### src/rtl/camo_pkg.sv
// Shared definitions for the camouflaged gate bank: cell-function encodings,
// key-load FSM states and the single-cell evaluation function.
package camo_pkg;

  localparam logic [1:0] CAMO_NAND = 2'b00;
  localparam logic [1:0] CAMO_XOR0 = 2'b01;
  localparam logic [1:0] CAMO_NOR  = 2'b10;
  localparam logic [1:0] CAMO_XOR1 = 2'b11;

  typedef enum logic [1:0] {
    ST_IDLE   = 2'd0,
    ST_LOAD   = 2'd1,
    ST_COMMIT = 2'd2,
    ST_FLUSH  = 2'd3
  } key_st_e;

  // s0 set selects XOR regardless of s1; otherwise s1 picks NOR over NAND.
  function automatic logic camo_eval(input logic [1:0] sel, input logic a, input logic b);
    logic r;
    case (sel)
      CAMO_NAND: r = ~(a & b);
      CAMO_NOR:  r = ~(a | b);
      default:   r = a ^ b;
    endcase
    return r;
  endfunction

endpackage

### src/rtl/camo_cell.sv
// One key-programmable camouflaged 2-input cell, purely combinational.
module camo_cell
  import camo_pkg::*;
(
  input  logic [1:0] sel,
  input  logic       a,
  input  logic       b,
  output logic       y
);

  assign y = camo_eval(sel, a, b);

endmodule

### src/rtl/camo_gate_bank.sv
// Bank of camouflaged cells with a streamed, length-checked key that is
// committed atomically to the active key register; outputs are registered.
module camo_gate_bank
  import camo_pkg::*;
#(
  parameter int NUM_CELLS = 8,
  parameter int LOAD_W    = 4
) (
  input  logic                 clk,
  input  logic                 rst_n,
  input  logic                 key_valid,
  output logic                 key_ready,
  input  logic [LOAD_W-1:0]    key_data,
  input  logic                 key_last,
  output logic                 key_err,
  output logic                 armed,
  input  logic                 in_valid,
  input  logic [NUM_CELLS-1:0] a,
  input  logic [NUM_CELLS-1:0] b,
  output logic                 out_valid,
  output logic [NUM_CELLS-1:0] y
);

  localparam int KEY_W  = 2 * NUM_CELLS;
  localparam int NWORDS = (KEY_W + LOAD_W - 1) / LOAD_W;
  localparam int CW     = $clog2(NWORDS + 1);

  key_st_e              r_state;
  logic                 r_key_ready;
  logic                 r_key_err;
  logic                 r_armed;
  logic [CW-1:0]        r_cnt;
  logic [KEY_W-1:0]     r_shadow;
  logic [KEY_W-1:0]     r_active;
  logic                 r_out_valid;
  logic [NUM_CELLS-1:0] r_y;

  logic                 w_acc;
  logic                 w_wr;
  logic [CW-1:0]        w_cnt_nxt;
  logic [CW-1:0]        w_widx;
  logic [KEY_W-1:0]     w_sh_nxt;
  logic [NUM_CELLS-1:0] w_y;

  assign w_acc     = key_valid & r_key_ready;
  assign w_wr      = w_acc & ((r_state == ST_IDLE) | (r_state == ST_LOAD));
  assign w_cnt_nxt = r_cnt + CW'(1);
  assign w_widx    = (r_state == ST_IDLE) ? '0 : r_cnt;

  // Each shadow bit belongs to exactly one key word; excess bits of the last word drop.
  for (genvar j = 0; j < KEY_W; j++) begin : g_sh
    localparam logic [CW-1:0] WI = CW'(j / LOAD_W);
    assign w_sh_nxt[j] = (w_widx == WI) ? key_data[j % LOAD_W] : r_shadow[j];
  end

  always_ff @(posedge clk or negedge rst_n) begin
    if (!rst_n) r_shadow <= '0;
    else if (w_wr) r_shadow <= w_sh_nxt;
  end

  always_ff @(posedge clk or negedge rst_n) begin
    if (!rst_n) begin
      r_state     <= ST_IDLE;
      r_key_ready <= 1'b1;
      r_key_err   <= 1'b0;
      r_armed     <= 1'b0;
      r_cnt       <= '0;
      r_active    <= '0;
    end else begin
      r_key_err <= 1'b0;
      case (r_state)
        ST_IDLE: if (w_acc) begin
          r_cnt <= CW'(1);
          if (key_last) begin
            if (NWORDS == 1) begin
              r_state     <= ST_COMMIT;
              r_key_ready <= 1'b0;
            end else begin
              r_key_err <= 1'b1;
            end
          end else begin
            r_state <= (NWORDS == 1) ? ST_FLUSH : ST_LOAD;
          end
        end
        ST_LOAD: if (w_acc) begin
          r_cnt <= w_cnt_nxt;
          if (key_last) begin
            if (w_cnt_nxt == CW'(NWORDS)) begin
              r_state     <= ST_COMMIT;
              r_key_ready <= 1'b0;
            end else begin
              r_key_err <= 1'b1;
              r_state   <= ST_IDLE;
            end
          end else if (w_cnt_nxt == CW'(NWORDS)) begin
            r_state <= ST_FLUSH;
          end
        end
        ST_FLUSH: if (w_acc && key_last) begin
          r_key_err <= 1'b1;
          r_state   <= ST_IDLE;
        end
        ST_COMMIT: begin
          r_active    <= r_shadow;
          r_armed     <= 1'b1;
          r_state     <= ST_IDLE;
          r_key_ready <= 1'b1;
        end
        default: begin
          r_state     <= ST_IDLE;
          r_key_ready <= 1'b1;
        end
      endcase
    end
  end

  for (genvar i = 0; i < NUM_CELLS; i++) begin : g_cell
    camo_cell u_cell (
      .sel (r_active[2*i +: 2]),
      .a   (a[i]),
      .b   (b[i]),
      .y   (w_y[i])
    );
  end

  always_ff @(posedge clk or negedge rst_n) begin
    if (!rst_n) begin
      r_out_valid <= 1'b0;
      r_y         <= '0;
    end else begin
      r_out_valid <= in_valid;
      if (in_valid) r_y <= r_armed ? w_y : '0;
    end
  end

  assign key_ready = r_key_ready;
  assign key_err   = r_key_err;
  assign armed     = r_armed;
  assign out_valid = r_out_valid;
  assign y         = r_y;

endmodule
### config.mk
export PLATFORM = ihp-sg13g2
export DESIGN_NAME = camo_gate_bank
export DESIGN_NICKNAME = d
export VERILOG_FILES = /design/src/rtl/camo_pkg.sv /design/src/rtl/camo_cell.sv /design/src/rtl/camo_gate_bank.sv
export SDC_FILE = /design/constraint.sdc
export NUM_CORES = 1
export LEC_CHECK = 0
export BUFFER_PORTS_ARGS = -buffer_cell sg13g2_buf_2
export CORE_MARGIN = 20
export CORE_UTILIZATION = 50
export DETAILED_ROUTE_END_ITERATION = 8
export PLACE_DENSITY_LB_ADDON = 0.25
export SYNTH_ARGS = -nofsm -noshare
export SYNTH_HDL_FRONTEND = slang
export SYNTH_SLANG_ARGS = --single-unit
### constraint.sdc
create_clock -name clk -period 1.2 [get_ports clk]
set_clock_uncertainty 0.1 [all_clocks]
set_input_delay 0.12 -clock clk [delete_from_list [all_inputs] [get_ports clk]]
set_output_delay 0.12 -clock clk [all_outputs]
set_load 0.1 [all_outputs]
# After elaboration in Yosys (flattened, before gate mapping)
# Cells that the tools add are included.
# classes
add_sub_neg	1
eq_ne	22
n_mux	32
n_bitwise	43
reduce_logical	20
# op_table
op	count
$eq 2x2->1 const B	10
$logic_not 2->1	9
$pmux 1 s2	9
$not 1->1	16
$mux 2	7
$and 1x1->1	10
$ne 2x2->1 const B	5
$mux 1	9
$mux 3	3
$or 1x1->1	9
$mux 8	1
$pmux 2 s4	1
$reduce_and 2->1	4
$xor 1x1->1	8
$eq 3x2->1 const B	2
$pmux 3 s2	1
$reduce_and 5->1	1
$reduce_and 4->1	1
$reduce_bool 2->1	2
$add 3x1->3 const B	1
$eq 3x1->1 const B	1
$eq 3x3->1 const B	1
$logic_not 3->1	1
$ne 3x2->1 const B	1
other kinds (5)	5
# totals
regBits	49
out_inout_bits	12
elab_cells	130

# Logic depth before layout (Yosys ltp)
# Gate-level depths: netlist of the first run.
# logic_depth
depth_word	6
ltp_mapped	5

# By module
# From an unflattened synthesis of the first run, not the netlist that was laid out.
# unflattened
cells_unflattened	177
hier_area_um2	3949.9
# modules_own_cells
module	instances	cells_per_inst	area_per_inst_um2	seq_area_each_um2
camo_gate_bank	1	145	3572.6	2400.5
camo_cell	8	4	47.2	0.0

# Worst setup path before layout of the first run
# OpenSTA, ideal clock, no wires.
# synth_path
path_type	flip-flop to flip-flop
startpoint	register r_armed (netlist: armed)
endpoint	register r_y[6] (netlist: y[6])
setup_time_ps	130
t_arrival_ps	856
required_ps	970
slack_ps	114
stages_incl_launch_ff	5
period_less_slack_ps	1086
path_cell_list	dfrbpq_1 > and2_1 > buf_1 > nand3_1 > o21ai_1
# synth_between
elab_chain_cells	1
# synth_rtl
element	line	source
from (decl)	camo_gate_bank.sv:31	logic r_armed;
from (signal assigned)	camo_gate_bank.sv:66	r_armed <= 1'b0;
from (signal assigned)	camo_gate_bank.sv:105	r_armed <= 1'b1;
$mux 8	camo_gate_bank.sv:132	if (in_valid) r_y <= r_armed ? w_y : '0;
to (signal assigned)	camo_gate_bank.sv:132	
to (decl)	camo_gate_bank.sv:36	logic [NUM_CELLS-1:0] r_y;
# No other way between the ends.
# A chain may end at the register's enable or synchronous reset.

# Final worst setup path of the first run
# layout_path
startpoint	input port key_valid
endpoint	register r_shadow[8]
# layout_between
elab_chain_cells	3
# layout_rtl
element	line	source
from (decl)	camo_gate_bank.sv:11	input logic key_valid,
$and 1x1->1	camo_gate_bank.sv:45	assign w_acc = key_valid & r_key_ready;
$and 1x1->1	camo_gate_bank.sv:46	assign w_wr = w_acc & ((r_state == ST_IDLE) | (r_state == ST_LOAD));
$reduce_and 2->1 (no source line)	--	
to (signal assigned)	camo_gate_bank.sv:58	else if (w_wr) r_shadow <= w_sh_nxt;
to (decl)	camo_gate_bank.sv:33	logic [KEY_W-1:0] r_shadow;
# No other way between the ends.

==> flow_summary.toml, run 1 <==
[run_status]
status = "finished clean"

[cells_and_area]
n_antenna_cell = 0
synthToLayoutAreaGrowth_pct = 17.2
utilization = 0.622
finalNonFillerCells = 247
final_area_um2 = 4520
drive_gt1_frac = 0.206
layout_common_cells = "dfrbpq_1, buf_2, mux2_1"
nNetsFinal = 267
final_common_cell = "dfrbpq_1"

[clock_tree]
clock-sinks = 49
cts_tree = "built"
clk_transition_reported_paths_ns = 0.05
clkLatencyLatePin_ns = 0.23
max-clock-path-buffers = 2
cts_root_buf = "buf_4"
h-tree-depth = 3
cts_made_buffers = 9

[synth]
netlist_area_um2 = 3850
seq_area_frac_synth = 0.623
yosys_warnings = 1
synthMuxAreaShare = 0.151
ys_ff_latch = 49
syn-instance-count = 181
synth_compound_area_frac = 0.0804
syn_nets = 206
yosys.area_share.simple = 0.117
synth_cell_types = 22
syn_area_per_cell_um2 = 21.3
synth_xor_area_frac = 0
synth_comb_area_leader = "multiplexers"

[die]
coreArea_um2 = 7260
initial_utilization = 0.530
io_pins = 37
rows = 22
dieArea_um2 = 16300
fp.dieH_um = 128
die_w_um = 128
n_tap_cell = 0

[placement]
place_congestion = 0.483
hpwl_um = 4910
port_buffers = 36
dp.cells = 224
place_area_um2 = 4230

[power]
ir_worst_vdd_mv = 4.54
pwr-share-seq = 0.745
p_comb_frac = 0.037
p_switching_uw = 415
p_per_area_nw_per_um2 = 653
switching_share = 0.141
p_clk_frac = 0.218
p_int_uw = 2530
power.leakage_uw = 0.198

[worst_setup_path]
arrival_ns = 1.19
path_class = "input pin to register"
path_max_fanout = 4
endpoint_kind = "register"
crit_path_start_kind = "input pin"
crit_required_ns = 1.21

[sta]
min_period_ns = 1.18
drv_slew = 0
slew_headroom = 0.908
fmax_mhz = 847
hold_viol_final = 0
setup_tns_ns = 0
whs_ns = 0.0164
tightest_slew_ns = 0.230
post-route-period-util = 0.984
rsz0062_at_grt = "false"
drv_fanout = 0
setup_viol = 0

[routing]
avgRoutedWirePerCell_um = 25.6
ant_nets = 0
viasPerCell = 5.95
drtIter0Drc = 59
drt-pass1-iter-count = 4
drc_errors = 0
vias = 1469
wirelength_um = 6330

[global_routing]
grt_first_pass_wirelength_um = 9720
grt_util_all_layers = 0.0552
grt_max_degree = 9
gr-total-overflow = 0
grt_pass1_vias = 1516
antenna_found_initial = 0

[run]
drv_cap = 0

[min_path]
min_path_type = "input pin to register"
==> flip-flops by register name, summed over array words and instances (netlist names) <==
register   cells
r_active      16
r_shadow      16
y              8
r_cnt          3
r_state        2
armed          1
key_err        1
key_ready      1
out_valid      1
==> metrics by stage <==
step                setup slack [ns]  total power (uW)
global route                  0.0146              3040
CTS                           0.0414              2960
floorplan                      0.114              2250
finish                        0.0190              2950
global placement               0.134              2310
detailed placement            0.0903              2320
==> what timing repair did <==
item                                   in CTS  in global routing
hold buffers                                3                  4
gates resized for setup                     0                  0
endpoints found under the hold margin       6                  7
setup buffers                               0                  0
==> kinds of logic after synthesis <==
kind of cell	Yosys count
AOI/OAI and AO/OA	32
buffers and inverters	18
DFF	49
muxes	32
and+or+nand+nor	50
==> cells in the mapped netlist <==
library cell,count,area (um^2)
a21o_1,1,12.7
a21oi_1,3,27.2
a22oi_1,9,97.6
and2_1,4,36.3
and3_1,1,12.7
buf_1,4,29.0
buf_2,2,18.1
dfrbpq_1,49,2400
inv_1,12,65.3
mux2_1,32,581
nand2_1,5,36.3
nand2b_1,2,18.1
nand2b_2,1,14.5
nand3_1,10,90.7
nand4_1,1,10.9
nor2_1,9,65.3
nor2b_1,10,90.7
nor3_1,2,18.1
nor3_2,1,16.3
nor4_1,2,21.8
o21ai_1,19,172
or2_1,2,18.1
==> cell type report <==
type | count | area, um^2
fillers | 356 | 2750
flip-flops and latches | 49 | 2400
multi-input cells | 114 | 1340
repair buffers | 56 | 543
clock buffers | 9 | 131
inverters | 12 | 65.3
clock inverters | 7 | 38.1
==> routing by layer <==
layer	up-vias	wire (um)	GRT usage
Metal3	26	2670	0.0799
Metal5	-	0	0
Metal4	0	81	0.000584
Metal1	799	-	-
Metal2	644	3580	0.149
==> critical path, cell delays in order <==
cell,delay (ns)
dlygate4sd3_1,0.35
buf_2,0.08
nand2b_2,0.08
nor3_2,0.13
nand4_1,0.13
buf_1,0.15
mux2_1,0.16
==> power by group through the flow <==
stage	Sequential (uW)	Combinational (uW)	Clock, uW
after detailed placement	2230	95.9	0
after global routing	2190	119	726
after global placement	2230	89.6	0
final	2200	109	644
after CTS	2190	102	667
after floorplan	2230	19.9	0
==> worst paths after layout <==
check | from | to | slack, ns | cells after the start
worst max-delay path | key_valid | r_shadow[8] | 0.02 | 7
worst min-delay path | a[3] | y[3] | 0.02 | 4
worst max register to register | r_state[0] | r_shadow[8] | 0.07 | 5
worst min register to register | y[3] | y[3] | 0.19 | 2
max in group asynchronous | rst_n | r_active[6] | 0.25 | 4
min in group asynchronous | rst_n | r_shadow[13] | 0.38 | 2
(Power assumes the default switching activity.)
==> inputs of run 2 (changes only) <==
--- a/config.mk
+++ b/config.mk
@@ -6,8 +6,9 @@
 export NUM_CORES = 1
 export LEC_CHECK = 0
 export BUFFER_PORTS_ARGS = -buffer_cell sg13g2_buf_2
+export CORE_ASPECT_RATIO = 0.75
 export CORE_MARGIN = 20
-export CORE_UTILIZATION = 50
+export CORE_UTILIZATION = 40
 export DETAILED_ROUTE_END_ITERATION = 8
 export PLACE_DENSITY_LB_ADDON = 0.25
 export SYNTH_ARGS = -nofsm -noshare
==> run 2 against run 1 <==
Total power up 0.93%. Die area up 17%. Count of clock-buffer cells in the layout unchanged. First-iteration DRC count up 5.1%. Final cell count up 3.2%. Critical endpoint is now r_active[2]. Largest cell class unchanged. Highest routed layer is now Metal5.
==> flow_summary.toml, run 2 (same netlist as run 1, synthesis figures left out) <==
[cells_and_area]
synthToLayoutAreaGrowth_pct = 21.3
final_common_cell = "dfrbpq_1"
n_antenna_cell = 0
nNetsFinal = 275
nFillCells = 492
drive_gt1_frac = 0.212
finalNonFillerCells = 255
layout_common_cells = "dfrbpq_1, buf_2, mux2_1"

[sta]
hold_viol_final = 0
whs_ns = 0.0205
slew_headroom = 0.913
rsz0062_at_grt = "false"
min_period_ns = 1.13
setup_tns_ns = 0
drv_slew = 0
drv_fanout = 0
setup_viol = 0
post-route-period-util = 0.946
tightest_slew_ns = 0.217
fmax_mhz = 881

[global_routing]
grt_max_degree = 9
gr-total-overflow = 0
grt_util_all_layers = 0.0450
antenna_found_initial = 0
grt_pass1_vias = 1537
grt_first_pass_wirelength_um = 9420

[worst_setup_path]
reg2reg_from = "r_state[1]"
crit_end = "r_active[2]"
endpoint_kind = "register"
crit_path_start_kind = "register"
path_class = "register to register"
arrival_ns = 1.15
path_max_fanout = 8
critical_path.max_stage_delay_ns = 0.26
rr_worst_depth = 3
crit_required_ns = 1.22
startpoint = "r_state[1]"
reg2reg_to = "r_active[2]"
reg2reg_slack_ns = 0.07
crit_path_top_delay_cell = "dfrbpq_1"
path_cells = "nor2b_1, buf_1, mux2_1"

[routing]
wirelength_um = 6020
drtIter0Drc = 62
viasPerCell = 5.80
drc_errors = 0
vias = 1478
avgRoutedWirePerCell_um = 23.6
ant_nets = 0
drt-pass1-iter-count = 5

[placement]
hpwl_um = 4510
place_congestion = 0.480
port_buffers = 36
dp.cells = 225

[clock_tree]
cts_tree = "built"
cts_root_buf = "buf_4"
max-clock-path-buffers = 2
clock-sinks = 49
cts_made_buffers = 9
h-tree-depth = 3
clk_transition_reported_paths_ns = 0.05
cts_setup_buffers = 0
clkLatencyLatePin_ns = 0.23

[die]
fp.dieH_um = 125
io_pins = 37
coreArea_um2 = 8950
dieArea_um2 = 19200
n_tap_cell = 0
rows = 21
die_w_um = 153
initial_utilization = 0.430

[min_path]
min_path_type = "input pin to register"
hold_start = "a[1]"

[power]
p_per_area_nw_per_um2 = 637
total_power_uw = 2980
ir_worst_vdd_mv = 4.42
power.leakage_uw = 0.296

[run_status]
status = "finished clean"

[run]
drv_cap = 0
[run 2: changes by cell type in the layout (fill, tap and decap cells not counted), sizes merged]
cell,change
buf,+1
dlygate4sd3,+7
[run 2: through the flow]
stage,utilization,area [um^2],setup WS [ns]
2_1_floorplan,-,3850,0.114
3_3_place_gp,0.477,4270,0.0838
3_5_place_dp,0.477,4270,0.0760
4_1_cts,0.520,4660,0.0651
5_1_grt,0.522,4670,0.00661
6_report,0.522,4670,0.0653
[run 2: power by group]
part           switching [uW]  internal, uW
Clock                     364           294
Sequential               4.59          2190
Combinational            59.8          63.5
[run 2: layer usage]
| metal | vias up | wire, um | part of all wire | GRT usage |
|---|---|---|---|---|
| Metal1 | 811 | - | - | - |
| Metal2 | 640 | 3120 | 0.52 | 0.105 |
| Metal3 | 22 | 2780 | 0.46 | 0.0782 |
| Metal4 | 5 | 99 | 0.016 | 0 |
| Metal5 | - | 16 | 0.0027 | 0 |
[run 2: worst min path at each step]
stage | to | cells past startpoint
floorplan | out_valid | 0
global placement | y[5] | 2
detailed placement | y[4] | 2
CTS | r_shadow[12] | 2
global route | y[4] | 4
finish | y[1] | 4
[run 2: layout make-up]
cell class,instances,area [um^2],area share
inverter,12,65.3,0.0140
multi-input combinational,114,1340,0.287
clock inverter,7,38.1,0.00815
sequential,49,2400,0.514
clock buffer,9,131,0.0280
timing repair buffer,64,697,0.149
[run 2: worst max-delay path, delay by kind of cell (launching register included)]
kind,cells,cell delay [ns]
buf+inv,1,0.22
flops,1,0.26
simple gates,1,0.24
mux,1,0.20
[run 2: what timing repair did]
| action | in CTS | in global routing |
|---|---|---|
| gates resized for setup | 0 | 1 |
| hold endpoints to repair | 18 | 2 |
| endpoints found under the setup margin | 0 | 1 |
| hold buffers | 13 | 1 |
==> inputs of run 3 (changes only) <==
--- a/config.mk
+++ b/config.mk
@@ -10,7 +10,7 @@
 export CORE_MARGIN = 20
 export CORE_UTILIZATION = 40
 export DETAILED_ROUTE_END_ITERATION = 8
-export PLACE_DENSITY_LB_ADDON = 0.25
+export PLACE_DENSITY = 0.71
 export SYNTH_ARGS = -nofsm -noshare
 export SYNTH_HDL_FRONTEND = slang
 export SYNTH_SLANG_ARGS = --single-unit
==> run 3 against run 2 <==
Sequential share of layout area up 0.14 points. Total power down 0.20%. Non-clock buffer count unchanged. Combinational power about the same. Worst hold slack worse by 0.0070 ns. Critical path type unchanged. Largest cell class unchanged. Largest power group unchanged.
==> flow_summary.toml, run 3 (same netlist as run 1, synthesis figures left out) <==
[run_status]
status = "finished clean"

[sta]
drv_slew = 0
setup_tns_ns = 0
finalWorstSetupSlack_ns = 0.0559
tightest_slew_ns = 0.231
rsz0062_at_grt = "false"
setup_viol = 0
post-route-period-util = 0.953
min_period_ns = 1.14
slew_headroom = 0.908
fmax_mhz = 874
hold_viol_final = 0
drv_fanout = 0

[cells_and_area]
nNetsFinal = 275
final_common_cell = "dfrbpq_1"
layout_common_cells = "dfrbpq_1, buf_2, mux2_1"
drive_gt1_frac = 0.204
n_antenna_cell = 0
synthToLayoutAreaGrowth_pct = 21.0

[worst_setup_path]
path_class = "register to register"
crit_family = "simple AND/OR/NAND/NOR gates"
path_cells = "nand2b_2, nor3_2, nand4_1, buf_1, mux2_1"
endpoint_kind = "register"
crit_path_top_delay_cell = "dfrbpq_1"
arrival_ns = 1.17
critPathBufInv = 1
crit_path_start_kind = "register"
path_max_fanout = 4
critical_path.max_stage_delay_ns = 0.19
crit_required_ns = 1.22

[power]
p_per_area_nw_per_um2 = 637
ir_worst_vdd_mv = 3.23
power.leakage_uw = 0.299

[routing]
vias = 1536
drc_errors = 0
wirelength_um = 6260
avgRoutedWirePerCell_um = 24.6
wl_metal2_um = 3100
drtIter0Drc = 54
drt-pass1-iter-count = 4
dr_wl_metal3_um = 3080
wl_metal4_um = 91
viasPerCell = 6.02
ant_nets = 0

[clock_tree]
cts_tree = "built"
max-clock-path-buffers = 2
cts_made_buffers = 9
cts_setup_buffers = 0
clk_transition_reported_paths_ns = 0.05
h-tree-depth = 3
clock-sinks = 49
cts_root_buf = "buf_4"
clkLatencyLatePin_ns = 0.24

[die]
fp.dieH_um = 125
initial_utilization = 0.430
io_pins = 37
die_w_um = 153
n_tap_cell = 0
rows = 21
coreArea_um2 = 8950
dieArea_um2 = 19200

[global_routing]
gr-total-overflow = 0
use_metal4 = 0
grt_pass1_vias = 1600
use_metal2 = 0.106
globalRoutemetal3Util = 0.0845
grt_first_pass_wirelength_um = 9930
grt_util_all_layers = 0.0471
antenna_found_initial = 0
grt.busiest_layer = "Metal2"
grt_max_degree = 9

[placement]
hpwl_um = 4730
place_congestion = 0.493
port_buffers = 36
dp_slack_ns = 0.0745

[run]
drv_cap = 0

[min_path]
min_path_type = "input pin to register"
## run 3: changes by cell type in the layout (fill, tap and decap cells not counted)
cell	change
buf_1	+2
buf_8	-1
buf_2	-2
buf_4	+1
## run 3: cell type report
type / count / area [um^2]
multi-input combinational: 114 / 1340
timing repair buffer: 64 / 684
clock buffer: 9 / 131
clock inverter: 7 / 38.1
sequential: 49 / 2400
inverter: 12 / 65.3
fill: 470 / 4290
## run 3: path summary, 6_finish.rpt
kind                       slack [ns]  startpoint  cells after the start           end
setup / recovery                 0.06   key_ready                      5  r_shadow[10]
hold / removal                   0.01        a[0]                      4          y[0]
setup reg to reg                 0.06   key_ready                      5  r_shadow[10]
hold reg to reg                  0.19        y[0]                      2          y[0]
max in group asynchronous        0.29       rst_n                      4   r_active[2]
min in group asynchronous        0.36       rst_n                      2  r_active[12]
## run 3: repair_timing
item,in CTS,in global routing
resized for setup,0,1
hold buffers,10,4
hold endpoints to repair,14,9
endpoints found under the setup margin,0,4
## run 3: metal layers
layer	vias to the layer above	part of all wire
Metal3	14	0.49
Metal1	817	-
Metal2	705	0.49
Metal4	0	0.015
Metal5	-	0
## run 3: tightest hold or removal path, stage by stage
cell and delay, ns:
buf_2 0.06, o21ai_1 0.05, nand3_1 0.05, o21ai_1 0.04
## run 3: power breakdown
part           internal [uW]  switching (uW)
registers               2190            4.55
clock network            294             360
logic                   61.0            60.6
## run 3: through the flow
step | utilization | cell area (um^2) | std cells | power [uW] | hold WS, ns
2_1_floorplan | - | 3850 | 181 | 2250 | 0.0522
3_3_place_gp | 0.476 | 4260 | 225 | 2320 | 0.164
3_5_place_dp | 0.476 | 4260 | 225 | 2320 | 0.166
4_1_cts | 0.513 | 4590 | 251 | 2980 | 0.000805
5_1_grt | 0.521 | 4660 | 255 | 3050 | 0.00120
6_report | 0.521 | 4660 | 255 | 2970 | 0.0135
